==> src/rtl/or_nor_trig_array.sv <==
// Multi-channel masked OR/NOR trigger front end: synchronised inputs, rising-edge
// detection, stretched pulse with holdoff, optional retrigger and saturating counters.
module or_nor_trig_array #(
   parameter int NCH         = 4,
   parameter int NIN         = 4,
   parameter int CW          = 8,
   parameter int CNTW        = 16,
   parameter int SYNC_STAGES = 2,
   parameter int RETRIG      = 0
) (
   input  logic                 clk,
   input  logic                 reset,
   input  logic [NCH*NIN-1:0]   d,
   input  logic [NCH*NIN-1:0]   mask,
   input  logic [CW-1:0]        stretch,
   input  logic [CW-1:0]        holdoff,
   input  logic                 cnt_clr,
   output logic [NCH-1:0]       q,
   output logic [NCH-1:0]       q_n,
   output logic [NCH-1:0]       busy,
   output logic [NCH*CNTW-1:0]  count
);

   typedef enum logic [1:0] {
      ST_IDLE    = 2'd0,
      ST_STRETCH = 2'd1,
      ST_HOLDOFF = 2'd2
   } state_t;

   localparam int              NB      = NCH * NIN;
   localparam logic [CW-1:0]   CW_ONE  = CW'(1);
   localparam logic [CNTW-1:0] CNT_ONE = CNTW'(1);
   localparam logic [CNTW-1:0] CNT_MAX = '1;

   logic [SYNC_STAGES-1:0][NB-1:0] sync_q;
   logic [NB-1:0]                  sync_s;
   logic [NB-1:0]                  in_act;
   logic [NCH-1:0]                 or_cur;
   logic [NCH-1:0]                 or_prev_q;
   logic [NCH-1:0]                 trig;
   logic [CW-1:0]                  stretch_eff;

   // Stage 0 captures the raw input; the highest index is the settled copy.
   always_ff @(posedge clk) begin
      if (reset) begin
         sync_q    <= '0;
         or_prev_q <= '0;
      end else begin
         sync_q    <= {sync_q[SYNC_STAGES-2:0], d};
         or_prev_q <= or_cur;
      end
   end

   assign sync_s      = sync_q[SYNC_STAGES-1];
   assign in_act      = sync_s & mask;
   assign stretch_eff = (stretch == '0) ? CW_ONE : stretch;

   for (genvar gi = 0; gi < NCH; gi++) begin : g_ch
      state_t          state_q, state_d;
      logic [CW-1:0]   cnt_s_q, cnt_s_d;
      logic [CW-1:0]   cnt_h_q, cnt_h_d;
      logic [CW-1:0]   hold_r_q, hold_r_d;
      logic            q_q, q_d;
      logic            q_n_q;
      logic            accept;
      logic [CNTW-1:0] cnt_q, cnt_d;

      assign or_cur[gi] = |in_act[gi*NIN +: NIN];
      assign trig[gi]   = or_cur[gi] & ~or_prev_q[gi];

      always_comb begin
         state_d  = state_q;
         cnt_s_d  = cnt_s_q;
         cnt_h_d  = cnt_h_q;
         hold_r_d = hold_r_q;
         q_d      = q_q;
         accept   = 1'b0;
         case (state_q)
            ST_IDLE: begin
               q_d = 1'b0;
               if (trig[gi]) begin
                  state_d  = ST_STRETCH;
                  cnt_s_d  = stretch_eff;
                  hold_r_d = holdoff;
                  q_d      = 1'b1;
                  accept   = 1'b1;
               end
            end
            ST_STRETCH: begin
               q_d = 1'b1;
               if ((RETRIG != 0) && trig[gi]) begin
                  cnt_s_d = stretch_eff;
                  accept  = 1'b1;
               end else if (cnt_s_q == CW_ONE) begin
                  q_d = 1'b0;
                  if (hold_r_q == '0) begin
                     state_d = ST_IDLE;
                  end else begin
                     state_d = ST_HOLDOFF;
                     cnt_h_d = hold_r_q;
                  end
               end else begin
                  cnt_s_d = cnt_s_q - CW_ONE;
               end
            end
            ST_HOLDOFF: begin
               q_d = 1'b0;
               if (cnt_h_q == CW_ONE) begin
                  state_d = ST_IDLE;
               end else begin
                  cnt_h_d = cnt_h_q - CW_ONE;
               end
            end
            default: begin
               state_d = ST_IDLE;
               q_d     = 1'b0;
            end
         endcase
      end

      // Clear beats a coincident increment; the counter sticks at all-ones.
      always_comb begin
         cnt_d = cnt_q;
         if (cnt_clr) begin
            cnt_d = '0;
         end else if (accept && (cnt_q != CNT_MAX)) begin
            cnt_d = cnt_q + CNT_ONE;
         end
      end

      always_ff @(posedge clk) begin
         if (reset) begin
            state_q  <= ST_IDLE;
            cnt_s_q  <= '0;
            cnt_h_q  <= '0;
            hold_r_q <= '0;
            q_q      <= 1'b0;
            q_n_q    <= 1'b1;
            cnt_q    <= '0;
         end else begin
            state_q  <= state_d;
            cnt_s_q  <= cnt_s_d;
            cnt_h_q  <= cnt_h_d;
            hold_r_q <= hold_r_d;
            q_q      <= q_d;
            q_n_q    <= ~q_d;
            cnt_q    <= cnt_d;
         end
      end

      assign q[gi]                    = q_q;
      assign q_n[gi]                  = q_n_q;
      assign busy[gi]                 = (state_q != ST_IDLE);
      assign count[gi*CNTW +: CNTW]   = cnt_q;
   end

endmodule

==> config.mk <==
export PLATFORM = ihp-sg13g2
export DESIGN_NAME = or_nor_trig_array
export DESIGN_NICKNAME = d
export VERILOG_FILES = /design/src/rtl/or_nor_trig_array.sv
export SDC_FILE = /design/constraint.sdc
export NUM_CORES = 1
export LEC_CHECK = 0
export BUFFER_PORTS_ARGS = -buffer_cell sg13g2_buf_4
export CORE_ASPECT_RATIO = 1.5
export CORE_MARGIN = 20
export CORE_UTILIZATION = 44
export DETAILED_ROUTE_END_ITERATION = 6
export GPL_TIMING_DRIVEN = 0
export PLACE_DENSITY = 0.74
export REMOVE_ABC_BUFFERS = 1
export SLEW_MARGIN = 25
export SYNTH_ARGS = -nofsm -noshare
export SYNTH_HDL_FRONTEND = slang
export SYNTH_SLANG_ARGS = --single-unit
==> constraint.sdc <==
create_clock -name clk -period 1.55 [get_ports clk]
set_input_delay 0.0775 -clock clk [delete_from_list [all_inputs] [get_ports clk]]
set_output_delay 0.0775 -clock clk [all_outputs]
set_load 0.05 [all_outputs]
==> ihp-sg13g2_excerpts/config.mk <==
# Excerpt of ihp-sg13g2/config.mk
# The design's config.mk overrides what is set with ?=.
export DONT_USE_CELLS += \
sg13g2_lgcp_1 \
sg13g2_sighold \
sg13g2_slgcp_1 \
sg13g2_dfrbp_2
export IO_PLACER_V ?= Metal2
export IO_PLACER_H ?= Metal3
export CORE_MARGIN ?= 17.5
export PLACE_DENSITY ?= 0.65
export MIN_ROUTING_LAYER    ?= Metal2
export MAX_ROUTING_LAYER    ?= Metal5
==> ihp-sg13g2_excerpts/tech.lef <==
# Excerpt of ihp-sg13g2/lef/sg13g2_tech.lef
LAYER Metal2
  TYPE ROUTING ;
  DIRECTION VERTICAL ;
  PITCH 0.48 ;
  WIDTH 0.20 ;
END Metal2
LAYER Metal3
  TYPE ROUTING ;
  DIRECTION HORIZONTAL ;
  PITCH 0.42 ;
  WIDTH 0.20 ;
END Metal3
LAYER Metal4
  TYPE ROUTING ;
  DIRECTION VERTICAL ;
  PITCH 0.48 ;
  WIDTH 0.20 ;
END Metal4
LAYER Metal5
  TYPE ROUTING ;
  DIRECTION HORIZONTAL ;
  PITCH 0.42 ;
  WIDTH 0.20 ;
END Metal5
# Excerpt of ihp-sg13g2/lef/sg13g2_stdcell.lef
SITE CoreSite
  CLASS CORE ;
  SIZE 0.48 BY 3.78 ;
END CoreSite
==> ihp-sg13g2_excerpts/setRC.tcl <==
# Excerpt of ihp-sg13g2/setRC.tcl
# kohm/um and pF/um, for estimates until the routed wires are extracted.
set_layer_rc -layer Metal2 -resistance 2.53519E-03 -capacitance 1.69121E-04
set_layer_rc -layer Metal3 -resistance 1.54329E-03 -capacitance 1.82832E-04
set_layer_rc -layer Metal4 -resistance 6.31424E-04 -capacitance 1.66454E-04
set_layer_rc -layer Metal5 -resistance 6.84051E-04 -capacitance 8.57431E-05
set_wire_rc -signal -resistance 2.07259E-03 -capacitance 1.73072E-04
set_wire_rc -clock -resistance 2.48603E-03 -capacitance 1.44812E-04
==> ihp-sg13g2_excerpts/cells.lib <==
/* Excerpt of the cell library that the flow read, with its values unchanged. It holds, for a
   selection of cell families, the type with the most total area after synthesis (run 1). Some cells
   of the worst setup path after layout (run 1) are included. Some of that path's arcs have their
   delay table, with only the index points near the path's slews and loads. Of an arc's conditions,
   only those that set its delay on the path are kept. The other tables are samples, cut to their
   first index points. Other cells, attributes and tables are omitted. */
/* ihp-sg13g2/lib/sg13g2_stdcell_typ_1p20V_25C.lib */
library (sg13g2_stdcell_typ_1p20V_25C) {
  delay_model : table_lookup;
  capacitive_load_unit (1,pf);
  leakage_power_unit : "1pW";
  time_unit : "1ns";
  voltage_unit : "1V";
  input_threshold_pct_fall : 50;
  input_threshold_pct_rise : 50;
  nom_temperature : 25;
  nom_voltage : 1.2;
  output_threshold_pct_fall : 50;
  output_threshold_pct_rise : 50;
  slew_lower_threshold_pct_fall : 20;
  slew_lower_threshold_pct_rise : 20;
  slew_upper_threshold_pct_fall : 80;
  slew_upper_threshold_pct_rise : 80;
  operating_conditions (sg13g2_stdcell_typ_1p20V_25C) {
    process : 1;
    temperature : 25;
    voltage : 1.2;
  }
  lu_table_template (TIMING_DELAY_7x7ds1) {
    variable_1 : input_net_transition;
    variable_2 : total_output_net_capacitance;
  }
  power_lut_template (passive_POWER_7x1ds1) {
    variable_1 : input_transition_time;
  }
  cell (sg13g2_a21oi_1) {
    area : 9.072;
    cell_leakage_power : 114.477;
    pin (Y) {
      direction : "output";
      function : "!((A1*A2)+B1)";
      timing () {
        related_pin : "B1";
        timing_sense : negative_unate;
        timing_type : combinational;
        when : "(A1 * !A2)";
        cell_fall (TIMING_DELAY_7x7ds1) {
          index_1 ("0.174, 0.3294, 0.6408");
          index_2 ("0.001, 0.0234, 0.039");
          values ( \
            "0.0556424, 0.155019, 0.199287", \
            "0.0705636, 0.206756, 0.263456", \
            "0.0902977, 0.282609, 0.35997" \
          );
        }
      }
    }
    pin (A1) {
      direction : "input";
      capacitance : 0.00301392;
      rise_capacitance : 0.00298592;
      fall_capacitance : 0.00304192;
    }
    pin (A2) {
      direction : "input";
      capacitance : 0.00304949;
      rise_capacitance : 0.00309582;
      fall_capacitance : 0.00300316;
    }
    pin (B1) {
      direction : "input";
      capacitance : 0.00287829;
      rise_capacitance : 0.0029488;
      fall_capacitance : 0.00280779;
    }
  }
  cell (sg13g2_buf_1) {
    area : 7.2576;
    pin (X) {
      direction : "output";
      function : "A";
      timing () {
        related_pin : "A";
        timing_sense : positive_unate;
        timing_type : combinational;
        cell_fall (TIMING_DELAY_7x7ds1) {
          index_1 ("0.0186, 0.0966, 0.174, 0.3294");
          index_2 ("0.039, 0.0648");
          values ( \
            "0.142774, 0.200168", \
            "0.177085, 0.234525", \
            "0.198522, 0.256115", \
            "0.229552, 0.287209" \
          );
        }
      }
    }
    pin (A) {
      direction : "input";
      capacitance : 0.00226339;
      rise_capacitance : 0.00229273;
      fall_capacitance : 0.00223405;
    }
  }
  cell (sg13g2_dfrbpq_1) {
    area : 48.9888;
    cell_leakage_power : 510.516;
    pin (Q) {
      direction : "output";
      function : "IQ";
      timing () {
        related_pin : "CLK";
        timing_sense : non_unate;
        timing_type : rising_edge;
        cell_fall (TIMING_DELAY_7x7ds1) {
          index_1 ("0.0186, 0.0966");
          index_2 ("0.001, 0.0234, 0.039");
          values ( \
            "0.154285, 0.209118, 0.243731", \
            "0.191894, 0.246853, 0.281603" \
          );
        }
      }
    }
    pin (CLK) {
      direction : "input";
      capacitance : 0.00276968;
      rise_capacitance : 0.00296935;
      fall_capacitance : 0.00253673;
      internal_power () {
        rise_power (passive_POWER_7x1ds1) {
          index_1 ("0.0186, 0.0966, 0.174");
          values ( \
            "0.0110468, 0.0106605, 0.0106869" \
          );
        }
      }
    }
    pin (D) {
      direction : "input";
      capacitance : 0.00141962;
      rise_capacitance : 0.00140953;
      fall_capacitance : 0.00142972;
    }
    pin (RESET_B) {
      direction : "input";
      capacitance : 0.00508666;
      rise_capacitance : 0.00509659;
      fall_capacitance : 0.00507838;
    }
    ff (IQ,IQN) {
      clear : "RESET_B'";
      clocked_on : "CLK";
      next_state : "D";
    }
  }
  cell (sg13g2_nand2_1) {
    area : 7.2576;
    cell_leakage_power : 81.2456;
    pin (Y) {
      direction : "output";
      function : "!(A*B)";
    }
    pin (A) {
      direction : "input";
      capacitance : 0.00288593;
      rise_capacitance : 0.00292764;
      fall_capacitance : 0.00284422;
    }
    pin (B) {
      direction : "input";
      capacitance : 0.00297812;
      rise_capacitance : 0.00309603;
      fall_capacitance : 0.0028602;
    }
  }
  cell (sg13g2_nor2_1) {
    area : 7.2576;
    cell_leakage_power : 82.9235;
    pin (Y) {
      direction : "output";
      function : "!(A+B)";
    }
    pin (A) {
      direction : "input";
      capacitance : 0.00304068;
      rise_capacitance : 0.00301218;
      fall_capacitance : 0.00306918;
    }
    pin (B) {
      direction : "input";
      capacitance : 0.00291906;
      rise_capacitance : 0.00299277;
      fall_capacitance : 0.00284534;
    }
  }
  cell (sg13g2_nor4_1) {
    area : 10.8864;
    pin (Y) {
      direction : "output";
      function : "!(A+B+C+D)";
      timing () {
        related_pin : "B";
        timing_sense : negative_unate;
        timing_type : combinational;
        cell_rise (TIMING_DELAY_7x7ds1) {
          index_1 ("0.0966, 0.174");
          index_2 ("0.001, 0.0234");
          values ( \
            "0.136035, 0.404107", \
            "0.152795, 0.425111" \
          );
        }
      }
    }
    pin (A) {
      direction : "input";
      capacitance : 0.00298675;
      rise_capacitance : 0.0029524;
      fall_capacitance : 0.00302109;
    }
    pin (B) {
      direction : "input";
      capacitance : 0.003003;
      rise_capacitance : 0.00299387;
      fall_capacitance : 0.00301212;
    }
    pin (C) {
      direction : "input";
      capacitance : 0.00297233;
      rise_capacitance : 0.00298617;
      fall_capacitance : 0.00295848;
    }
    pin (D) {
      direction : "input";
      capacitance : 0.00283259;
      rise_capacitance : 0.00292446;
      fall_capacitance : 0.00274073;
    }
  }
  cell (sg13g2_o21ai_1) {
    area : 9.072;
    cell_leakage_power : 126.64;
    pin (Y) {
      direction : "output";
      function : "!((A1+A2)*B1)";
      timing () {
        related_pin : "B1";
        timing_sense : negative_unate;
        timing_type : combinational;
        when : "(!A1 * A2)";
        cell_rise (TIMING_DELAY_7x7ds1) {
          index_1 ("0.0186, 0.0966");
          index_2 ("0.001, 0.0234");
          values ( \
            "0.0262113, 0.103863", \
            "0.049992, 0.147256" \
          );
        }
      }
    }
    pin (A1) {
      direction : "input";
      capacitance : 0.00337155;
      rise_capacitance : 0.00346418;
      fall_capacitance : 0.00327892;
    }
    pin (A2) {
      direction : "input";
      capacitance : 0.0033406;
      rise_capacitance : 0.00352754;
      fall_capacitance : 0.00315366;
    }
    pin (B1) {
      direction : "input";
      capacitance : 0.00320963;
      rise_capacitance : 0.00329962;
      fall_capacitance : 0.00311964;
    }
  }
  cell (sg13g2_or4_1) {
    area : 14.5152;
    pin (X) {
      direction : "output";
      function : "(A+B+C+D)";
      timing () {
        related_pin : "B";
        timing_sense : positive_unate;
        timing_type : combinational;
        cell_fall (TIMING_DELAY_7x7ds1) {
          index_1 ("0.0186, 0.0966, 0.174");
          index_2 ("0.001, 0.0234, 0.039");
          values ( \
            "0.181325, 0.268258, 0.309495", \
            "0.207851, 0.294941, 0.336359", \
            "0.227657, 0.315357, 0.35701" \
          );
        }
      }
    }
    pin (A) {
      direction : "input";
      capacitance : 0.00258785;
      rise_capacitance : 0.00260102;
      fall_capacitance : 0.00257468;
    }
    pin (B) {
      direction : "input";
      capacitance : 0.00249715;
      rise_capacitance : 0.00253225;
      fall_capacitance : 0.00246206;
    }
    pin (C) {
      direction : "input";
      capacitance : 0.00246439;
      rise_capacitance : 0.00251537;
      fall_capacitance : 0.00241342;
    }
    pin (D) {
      direction : "input";
      capacitance : 0.00238229;
      rise_capacitance : 0.00248657;
      fall_capacitance : 0.00227801;
    }
  }
}
Use of the excerpt's cells after synthesis (run 1)
{"lib_cell": "dfrbpq_1", "count": 212, "total_area_um2": 10385.6}
{"lib_cell": "a21oi_1", "count": 147, "total_area_um2": 1333.6}
{"lib_cell": "nand2_1", "count": 121, "total_area_um2": 878.2}
{"lib_cell": "o21ai_1", "count": 96, "total_area_um2": 870.9}
{"lib_cell": "nor2_1", "count": 107, "total_area_um2": 776.6}
{"lib_cell": "buf_1", "count": 86, "total_area_um2": 624.2}
{"lib_cell": "nor4_1", "count": 29, "total_area_um2": 315.7}
{"lib_cell": "or4_1", "count": 6, "total_area_um2": 87.1}
{"lib_cell": "other types (25)", "count": 506, "total_area_um2": 5251.7}
{"lib_cell": "all cells", "count": 1310, "total_area_um2": 20523.5}

Worst setup path after layout (run 1), arc by arc
Extracted parasitics: loads include the wires, and delays are computed at the effective capacitance, not at the whole load.
{"block": "layout_path_start", "kind": "reg2reg", "launch_clk_at_ns": 0.3081}
{"lib_cell": "dfrbpq_1", "pins": "CLK -> Q", "edge_in_out": "rise -> fall", "input_wire_delay_ns": 0.0000, "input_transition_ns": 0.0262, "load_cap_pF": 0.0193, "arc_delay_ns": 0.2025}
{"lib_cell": "or4_1", "pins": "B -> X", "edge_in_out": "fall -> fall", "input_wire_delay_ns": 0.0003, "input_transition_ns": 0.0669, "load_cap_pF": 0.0265, "arc_delay_ns": 0.2927}
{"lib_cell": "nor4_1", "pins": "B -> Y", "edge_in_out": "fall -> rise", "input_wire_delay_ns": 0.0005, "input_transition_ns": 0.1129, "load_cap_pF": 0.0085, "arc_delay_ns": 0.2297}
{"lib_cell": "a21oi_1", "pins": "B1 -> Y", "edge_in_out": "rise -> fall", "input_wire_delay_ns": 0.0001, "input_transition_ns": 0.2007, "load_cap_pF": 0.0189, "arc_delay_ns": 0.1426}
{"lib_cell": "buf_1", "pins": "A -> X", "edge_in_out": "fall -> fall", "input_wire_delay_ns": 0.0001, "input_transition_ns": 0.1492, "load_cap_pF": 0.0399, "arc_delay_ns": 0.1931}
{"lib_cell": "or4_1", "pins": "B -> X", "edge_in_out": "fall -> fall", "input_wire_delay_ns": 0.0010, "input_transition_ns": 0.1291, "load_cap_pF": 0.0045, "arc_delay_ns": 0.2297}
{"lib_cell": "o21ai_1", "pins": "B1 -> Y", "edge_in_out": "fall -> rise", "input_wire_delay_ns": 0.0000, "input_transition_ns": 0.0462, "load_cap_pF": 0.0025, "arc_delay_ns": 0.0405}
{"block": "layout_path_end", "arrival_time_ns": 1.6410, "required_ns": 1.7312, "slack_ns": 0.0902}

==> results of run 1 <==
-- final timing paths --
kind | from | end | slack [ns] | cells past startpoint
worst max-delay path | g_ch[2].cnt_s_q[4] | g_ch[2].cnt_h_q[3] | 0.09 | 6
worst min-delay path | stretch[4] | g_ch[1].cnt_s_q[4] | 0.05 | 5
worst max register to register | g_ch[2].cnt_s_q[4] | g_ch[2].cnt_h_q[3] | 0.09 | 6
worst min register to register | sync_q[1] | sync_s[1] | 0.25 | 1
-- repair_timing --
item                       in CTS  in global routing
gates resized for setup         1                  5
setup buffers                   1                 10
hold endpoints to repair       48                  0
hold buffers                   24                  0
setup endpoints to repair      15                 32
pin swaps                       1                  5
-- metal layers --
metal   vias up  global-route usage, %
Metal1     5210                      -
Metal2     4438                   23.0
Metal3      264                   10.6
Metal4        2                  0.174
Metal5        -                      0
-- through the flow --
step	TNS, ns	worst slack (ns)	hold WS, ns	total power [mW]
6_report	0	0.0902	0.0457	13.7
5_1_grt	0	0.00493	0.0249	14.1
4_1_cts	0	0.0355	0.0176	13.7
3_5_place_dp	-1.28	-0.155	0.233	9.22
3_3_place_gp	-38.66	-0.769	0.232	9.11
2_1_floorplan	-0.132	-0.0286	0.130	8.73
-- sequential cells by signal (all words and copies together) (netlist names) --
signal,flops
g_ch.hold_r_q,32
g_ch.cnt_s_q,32
g_ch.q_n_q,4
g_ch.cnt_h_q,32
sync_s,16
sync_q,16
or_prev_q,4
g_ch.state_q,8
g_ch.q_q,4
g_ch.cnt_q,64
-- cell families (layout without fill, tap and decap cells) --
group / Yosys count / in the layout
flip-flops: 212 / 212
AO/OA/AOI/OAI: 312 / 312
other: 1 / 212
AND/OR/NAND/NOR: 578 / 578
buffers and inverters: 171 / 333
multiplexers: 16 / 16
XOR/XNOR: 20 / 20
-- where the power goes --
part	switching (mW)	internal, mW
Sequential	0.130	7.73
Combinational	0.828	0.535
Clock	1.60	2.85
Total	2.55	11.1
-- layout make-up --
| class | count | area [um2] | area share (%) |
|---|---|---|---|
| multi-input cells | 926 | 8910 | 35.0 |
| inverters | 53 | 288 | 1.13 |
| clock buffers | 33 | 1390 | 5.45 |
| repair buffers | 246 | 2950 | 11.6 |
| clock inverters | 1 | 10.9 | 0.0427 |
| tie cells | 212 | 1540 | 6.04 |
| flip-flops and latches | 212 | 10400 | 40.8 |
-- cells in the final DEF, fill, tap and decap left out, types with 7 or more instances in the layout --
| master | n |
|---|---|
| sg13g2_nor3_1 | 51 |
| sg13g2_and4_1 | 16 |
| sg13g2_nand3_1 | 29 |
| sg13g2_nor2b_1 | 49 |
| sg13g2_buf_4 | 127 |
| sg13g2_a21oi_1 | 146 |
| sg13g2_xnor2_1 | 14 |
| sg13g2_nand4_1 | 29 |
| sg13g2_nand2_1 | 121 |
| sg13g2_nor2_1 | 107 |
| sg13g2_a22oi_1 | 26 |
| sg13g2_a221oi_1 | 7 |
| sg13g2_nor4_1 | 29 |
| sg13g2_dfrbpq_1 | 212 |
| sg13g2_o21ai_1 | 96 |
| sg13g2_or2_1 | 29 |
| sg13g2_or3_1 | 24 |
| sg13g2_buf_16 | 28 |
| sg13g2_tiehi | 212 |
| sg13g2_inv_1 | 53 |
| sg13g2_and3_1 | 7 |
| sg13g2_a21o_1 | 32 |
| sg13g2_mux2_1 | 16 |
| sg13g2_and2_1 | 32 |
| sg13g2_dlygate4sd3_1 | 24 |
| sg13g2_nand2b_1 | 33 |
| sg13g2_buf_1 | 89 |
-- worst max-delay path, stage by stage (launching register included) --
cell and delay (ns):
sg13g2_dfrbpq_1 0.20, sg13g2_or4_1 0.29, sg13g2_nor4_1 0.23, sg13g2_a21oi_1 0.14
sg13g2_buf_1 0.19, sg13g2_or4_1 0.23, sg13g2_o21ai_1 0.04
==> impl_metrics.ini, run 1 <==
[status]
run_status = completed

[timing]
post_layout_min_period_ns = 1.46
pins_over_their_fanout_limit = 0
worst_clock_skew_ns = 0.0120
timing.final.crit_share_pct = 94.2
timing.max_slew.rel_slack_pct = 79.3
worstMarginPinSlew_ns = 0.519
setup_repair_after_global_routing_missed_its_margin = false
timing_hold_violations_final = 0
setup_viol_count_final = 0
fmax_ghz = 0.685
finalMaxSlewViolations = 0

[drt]
route.vias.total = 9914
top_layer_used = Metal5
ant_nets = 0
violation_count_after_the_first_detailed_routing_iteration = 603
vias_per_cell = 5.89
drtPass1Iterations = 4
routedWlPerCell_um = 24.1
detail_route.wirelength_um = 40600
drc = 0
metal3_wirelength_um = 15500
metal4_length_um = 1470
detail_route.wirelength.metal2_um = 23600

[yosys]
synth_cell_types = 33
ys_top_cells_by_count = sg13g2_dfrbpq_1 (212), sg13g2_a21oi_1 (147), sg13g2_nand2_1 (121)
post_synth_xor_area_fraction_pct = 1.41
synth_top_cell_area_share_pct = 50.6
synth.avg_cell_area_um2 = 15.7
main_combinational_cell_family_by_area_after_synthesis = simple AND/OR/NAND/NOR gates
netlist_top_cells_area = sg13g2_dfrbpq_1 (51%), sg13g2_a21oi_1 (6.5%), sg13g2_nand2_1 (4.3%)
post_synth_mux_area_share_pct = 1.41
synth.ff_latch_count = 212
synth_top_flop_cell = sg13g2_dfrbpq_1
synthSimpleGateAreaFrac_pct = 25.7
synth.most_common_cell = sg13g2_dfrbpq_1
synth.cell_area_mm2 = 0.0205
synth_cells = 1310
seq_area_frac_synth_pct = 50.6
synth-warning-count = 1
synthesized_area_fraction_occupied_by_ao_oa_aoi_and_oai_cells_pct = 14.9
yosys.area.top_type = sg13g2_dfrbpq_1

[finish]
final_util_pct = 55.4
post-route-cell-area_mm2 = 0.0255
antenna_cells_inserted = 0
layout-drive-gt1-share_pct = 10.8
flow.area_growth_from_synthesis_pct = 24.1
post_route_insts_no_fill = 1683
fin_nets = 1734
n_fill_cell = 2572

[floorplanning]
die_h_um = 305
floorplan.tapcells = 0
floorplan.core_area_mm2 = 0.0459
die_w_um = 216
floorplan.die_area_mm2 = 0.0659
initial_core_util_pct = 44.7
top_level_ports = 127
num_rows = 69

[power_and_ir_drop]
power_density_mw_per_mm2 = 537
irDropWorstVdd_v = 0.00692
cellLeakagePower_nw = 1410

[worst_setup_path]
worst-endpoint-arrival_ns = 1.64
critPathMaxFanout = 8
worst_setup_path_start_kind = flip-flop
timing_worst_setup_path_type = flip-flop to flip-flop
cp.required_ns = 1.73
setup.worst_path.end_class = flip-flop

[grt]
global_route_overflow = 0
first_global_vias = 9435
gr-usage-all-layers_pct = 8.07
grt_antenna_before_repair = 0
grt_max_degree = 9
grt_first_pass_wirelength_um = 63700

[placed_design]
port_buffers = 126
placedInstanceArea_mm2 = 0.0236
dpl.cell_count = 1614
detailedPlacementHpwl_um = 31200
place.gp.congestion = 0.519

[cts]
clock_path_buffers = 3
htreeDepth = 2
number_of_clock_buffers_inserted_by_tritoncts = 32
clkLatencyLatePin_ns = 0.31
clkSinkCount = 212
cts_tree = done
clock-root-buffer = sg13g2_buf_8
clkTransAtPathRegs_ns = 0.03

[flow_run]
max_cap_viol_count = 0

[min_path]
worst_hold_class = input port to flip-flop
No activity file was read; power rests on OpenSTA's default activity.
==> inputs of run 2 (changes only) <==
--- a/config.mk
+++ b/config.mk
@@ -5,10 +5,10 @@
 export SDC_FILE = /design/constraint.sdc
 export NUM_CORES = 1
 export LEC_CHECK = 0
-export BUFFER_PORTS_ARGS = -buffer_cell sg13g2_buf_4
+export BUFFER_PORTS_ARGS = -buffer_cell sg13g2_buf_2
 export CORE_ASPECT_RATIO = 1.5
-export CORE_MARGIN = 20
 export CORE_UTILIZATION = 44
+export CTS_BUF_LIST = sg13g2_buf_4 sg13g2_buf_8
 export DETAILED_ROUTE_END_ITERATION = 6
 export GPL_TIMING_DRIVEN = 0
 export PLACE_DENSITY = 0.74
==> impl_metrics.ini, run 2 (same netlist as run 1, synthesis figures left out) <==
[status]
run_status = completed

[floorplanning]
top_level_ports = 127
floorplan.core_area_mm2 = 0.0458
floorplan.die_area_mm2 = 0.0633
die_w_um = 211
num_rows = 69
die_h_um = 300
initial_core_util_pct = 44.8
floorplan.tapcells = 0

[finish]
post_route_insts_no_fill = 1673
n_fill_cell = 2664
largest_register = g_ch.cnt_q
fin_nets = 1724
antenna_cells_inserted = 0
largest_register_ff_count = 64
multiInputGateArea_mm2 = 0.00891
seqCellArea_mm2 = 0.0104
flow.area_growth_from_synthesis_pct = 17.0
final_util_pct = 52.4
most_frequent_cells_in_the_layout = sg13g2_dfrbpq_1 (212), sg13g2_tiehi (212), sg13g2_a21oi_1 (146)
post-route-cell-area_mm2 = 0.0240
layout-drive-gt1-share_pct = 10.9

[worst_setup_path]
worst-endpoint-arrival_ns = 1.60
r2r_start = g_ch[0].cnt_s_q[4]
timing.critical_path.slowest_cell_delay_ns = 0.24
critPathBufInv = 2
worst_path_dominant_cell_family = simple AND/OR/NAND/NOR gates
timing_worst_setup_path_type = flip-flop to flip-flop
cp.required_ns = 1.70
critical_path.slowest_cell = sg13g2_and4_1
cpMostUsedCell = sg13g2_buf_1
worst-path-stages = 7
critPathMaxFanout = 8
worstSetupStartpoint = g_ch[0].cnt_s_q[4]
rr_worst_depth = 7
ff2ff_setup_slack_ns = 0.09
path_cells = nor4_2 > and4_1 > a22oi_1 > buf_1 > buf_1 > or2_1 > a21oi_1
setup.worst_path.end_class = flip-flop
worst_setup_path_start_kind = flip-flop

[timing]
worst_clock_skew_ns = 0.00882
timing_hold_violations_final = 0
setup_repair_after_global_routing_missed_its_margin = false
post_layout_min_period_ns = 1.46
pins_over_their_fanout_limit = 0
setup-tns-final_ns = 0
fmax_ghz = 0.685
setup_viol_count_final = 0
timing.max_slew.rel_slack_pct = 80.4
finalMaxSlewViolations = 0
worstMarginPinSlew_ns = 0.492
timing.final.crit_share_pct = 94.1

[drt]
vias_per_cell = 5.77
drtPass1Iterations = 5
route.vias.total = 9660
ant_nets = 0
detail_route.wirelength_um = 39200
drc = 0
metal4_length_um = 1330
routedWlPerCell_um = 23.4
detail_route.wirelength.metal2_um = 22600
metal3_wirelength_um = 15200
violation_count_after_the_first_detailed_routing_iteration = 554

[grt]
gr-usage-all-layers_pct = 8.16
grt_first_pass_wirelength_um = 61800
global_route_overflow = 0
first_global_vias = 9420
grt_max_degree = 9
grt_antenna_before_repair = 0

[cts]
cts_tree = done
number_of_clock_buffers_inserted_by_tritoncts = 32
clkLatencyLatePin_ns = 0.28
clock_path_buffers = 3
clock-root-buffer = sg13g2_buf_8
clkSinkCount = 212
clkTransAtPathRegs_ns = 0.03
htreeDepth = 2

[min_path]
min_delay_path_depth = 3
worst_hold_class = input port to flip-flop
min_from = holdoff[5]

[power_and_ir_drop]
irDropWorstVdd_v = 0.00771
fin_total_pwr_mw = 12.1
cellLeakagePower_nw = 1450
power_density_mw_per_mm2 = 503

[placed_design]
place.gp.congestion = 0.507
placedInstanceArea_mm2 = 0.0229
port_buffers = 126
detailedPlacementHpwl_um = 30000
dpl.cell_count = 1613

[flow_run]
max_cap_viol_count = 0
run 2: cell count changes in the layout (fill, tap and decap cells not counted), sizes merged:
cell,before,now
dlygate4sd3,24,17
buf,255,252
run 2: final timing paths:
path	end
worst max register to register	g_ch[0].cnt_h_q[4]
worst min-delay path	g_ch[0].hold_r_q[5]
worst min register to register	sync_s[1]
worst max-delay path	g_ch[0].cnt_h_q[4]
run 2: metal layers:
metal / global-route usage, % / vias up / part of all wire (%)
Metal1: - / 5181 / -
Metal2: 22.7 / 4269 / 58
Metal3: 11.0 / 210 / 39
Metal4: 0.209 / 0 / 3.4
Metal5: 0 / - / 0
run 2: through the flow:
step / worst slack (ns) / hold WS, ns
final: 0.0909 / 0.0298
after global placement: -1.23 / 0.231
after global routing: 0.00106 / 0.0167
after detailed placement: -0.299 / 0.232
after CTS: 0.0129 / 0.0127
after floorplan: -0.0286 / 0.130
run 2: layout make-up:
| type | instances | share of cell area [%] |
|---|---|---|
| clock inverters | 1 | 0.0453 |
| flip-flops and latches | 212 | 43.2 |
| tie cells | 212 | 6.41 |
| inverters | 53 | 1.20 |
| multi-input cells | 926 | 37.1 |
| clock buffers | 33 | 3.24 |
| repair buffers | 236 | 8.79 |
run 2: where the power goes:
| group | internal [mW] | switching (mW) |
|---|---|---|
| Sequential | 7.72 | 0.127 |
| Clock | 1.58 | 1.37 |
| Combinational | 0.479 | 0.814 |
run 2: worst min-delay path: cells and delay by family:
kind / cells / cell delay [ns]
compound gates: 1 / 0.05
buf+inv: 1 / 0.09
simple gates: 1 / 0.05
run 2: timing repair:
action,CTS,global route
pin swaps,1,6
gates resized for setup,2,6
hold buffers,16,1
cloned,0,0
setup buffers,1,8
hold endpoints to repair,16,1
endpoints found under the setup margin,17,32
==> inputs of run 3 (changes only) <==
--- a/config.mk
+++ b/config.mk
@@ -12,6 +12,7 @@
 export DETAILED_ROUTE_END_ITERATION = 6
 export GPL_TIMING_DRIVEN = 0
 export PLACE_DENSITY = 0.74
+export RECOVER_POWER = 50
 export REMOVE_ABC_BUFFERS = 1
 export SLEW_MARGIN = 25
 export SYNTH_ARGS = -nofsm -noshare
==> impl_metrics.ini, run 3 (same netlist as run 1, synthesis figures left out) <==
[placed_design]
port_buffers = 126
detailedPlacementHpwl_um = 30000
dpl.cell_count = 1613
place.gp.congestion = 0.507

[timing]
timing_hold_violations_final = 0
timing.max_slew.rel_slack_pct = 80.4
worstMarginPinSlew_ns = 0.492
setup_viol_count_final = 0
timing.final.crit_share_pct = 94.2
worst_clock_skew_ns = 0.00857
post_layout_min_period_ns = 1.46
finalMaxSlewViolations = 0
fmax_ghz = 0.685
setup_repair_after_global_routing_missed_its_margin = false
pins_over_their_fanout_limit = 0

[drt]
routedWlPerCell_um = 23.4
detail_route.wirelength.metal2_um = 22700
route.vias.total = 9651
drc = 0
violation_count_after_the_first_detailed_routing_iteration = 578
metal3_wirelength_um = 15200
ant_nets = 0
drtPass1Iterations = 4
vias_per_cell = 5.77
metal4_length_um = 1260
detail_route.wirelength_um = 39200

[cts]
clock-root-buffer = sg13g2_buf_8
clkLatencyLatePin_ns = 0.28
clkSinkCount = 212
clkTransAtPathRegs_ns = 0.04
clock_path_buffers = 3
cts_tree = done
number_of_clock_buffers_inserted_by_tritoncts = 32
htreeDepth = 2

[finish]
most_frequent_cells_in_the_layout = sg13g2_dfrbpq_1 (212), sg13g2_tiehi (212), sg13g2_buf_1 (160)
flow.area_growth_from_synthesis_pct = 16.3
n_fill_cell = 2679
fin_nets = 1724
antenna_cells_inserted = 0
layout-drive-gt1-share_pct = 6.34
final_util_pct = 52.1
largest_register_ff_count = 64
largest_register = g_ch.cnt_q
post_route_insts_no_fill = 1673

[grt]
grt_first_pass_wirelength_um = 61800
grt_max_degree = 9
grt_antenna_before_repair = 0
first_global_vias = 9420
gr-usage-all-layers_pct = 8.16
global_route_overflow = 0

[flow_run]
max_cap_viol_count = 0

[worst_setup_path]
worst_path_dominant_cell_family = simple AND/OR/NAND/NOR gates
worst-endpoint-arrival_ns = 1.61
cp.required_ns = 1.70
timing.critical_path.slowest_cell_delay_ns = 0.29
cpMostUsedCell = sg13g2_or4_1
worst_setup_path_start_kind = flip-flop
path_cells = or4_1 > nor4_1 > a21oi_1 > buf_1 > or4_1 > o21ai_1
critical_path.slowest_cell = sg13g2_or4_1
critPathMaxFanout = 8
critPathBufInv = 1
setup.worst_path.end_class = flip-flop
r2r_start = g_ch[2].cnt_s_q[4]
timing_worst_setup_path_type = flip-flop to flip-flop
worstSetupStartpoint = g_ch[2].cnt_s_q[4]

[status]
run_status = completed

[power_and_ir_drop]
cellLeakagePower_nw = 1460
irDropWorstVdd_v = 0.00768
power_density_mw_per_mm2 = 506
fin_total_pwr_mw = 12.1

[floorplanning]
floorplan.die_area_mm2 = 0.0633
num_rows = 69
initial_core_util_pct = 44.8
floorplan.tapcells = 0
die_w_um = 211
top_level_ports = 127
die_h_um = 300
floorplan.core_area_mm2 = 0.0458

[min_path]
worst_hold_class = input port to flip-flop
min_from = holdoff[5]
## run 3: changes by cell type in the layout (fill, tap and decap cells not counted)
cell / before / now
sg13g2_buf_2: 135 / 59
sg13g2_a21oi_1: 146 / 147
sg13g2_a21oi_2: 5 / 4
sg13g2_buf_1: 84 / 160
## run 3: worst paths after layout
check | end | slack (ns) | cells after the start
min | g_ch[0].hold_r_q[5] | 0.03 | 3
max | g_ch[2].cnt_h_q[3] | 0.09 | 6
max reg2reg | g_ch[2].cnt_h_q[3] | 0.09 | 6
min reg2reg | sync_s[1] | 0.26 | 1
## run 3: per-layer routing
layer,global-route usage (%),share of wire (%)
Metal2,22.7,58
Metal3,11.0,39
Metal4,0.209,3.2
Metal5,0,0
## run 3: cell type report
| type | instances | area (um2) | share of cell area [%] |
|---|---|---|---|
| inverter | 53 | 288 | 1.21 |
| tie | 212 | 1540 | 6.44 |
| multi-input combinational | 926 | 8900 | 37.3 |
| clock inverter | 1 | 10.9 | 0.0456 |
| clock buffer | 33 | 778 | 3.26 |
| timing repair buffer | 236 | 1970 | 8.27 |
| sequential | 212 | 10400 | 43.5 |
## run 3: power breakdown
part	switching (mW)	total, mW	internal (mW)
combinational	0.813	1.28	0.469
clock	1.37	2.94	1.58
sequential	0.126	7.85	7.72
## run 3: what timing repair did
action	CTS	global route
endpoints found under the hold margin	16	1
setup endpoints to repair	17	32
gates resized for setup	2	6
setup buffers	1	8
pin swaps	1	6
hold buffers	16	1
## run 3: worst min-delay path, cell delays in order
cell and delay [ns]:
sg13g2_buf_2 0.09, sg13g2_nand2_1 0.05, sg13g2_a21oi_1 0.05
## run 3: metrics by stage
step                setup WS [ns]  instance area, um2  hold WS (ns)  TNS [ns]
detailed placement         -0.299               22900         0.232     -2.91
global placement            -1.23               22300         0.231    -85.38
floorplan                 -0.0286               21100         0.130    -0.132
CTS                        0.0129               23900        0.0127         0
global route              0.00106               23900        0.0167         0
finish                     0.0897               23900        0.0292         0
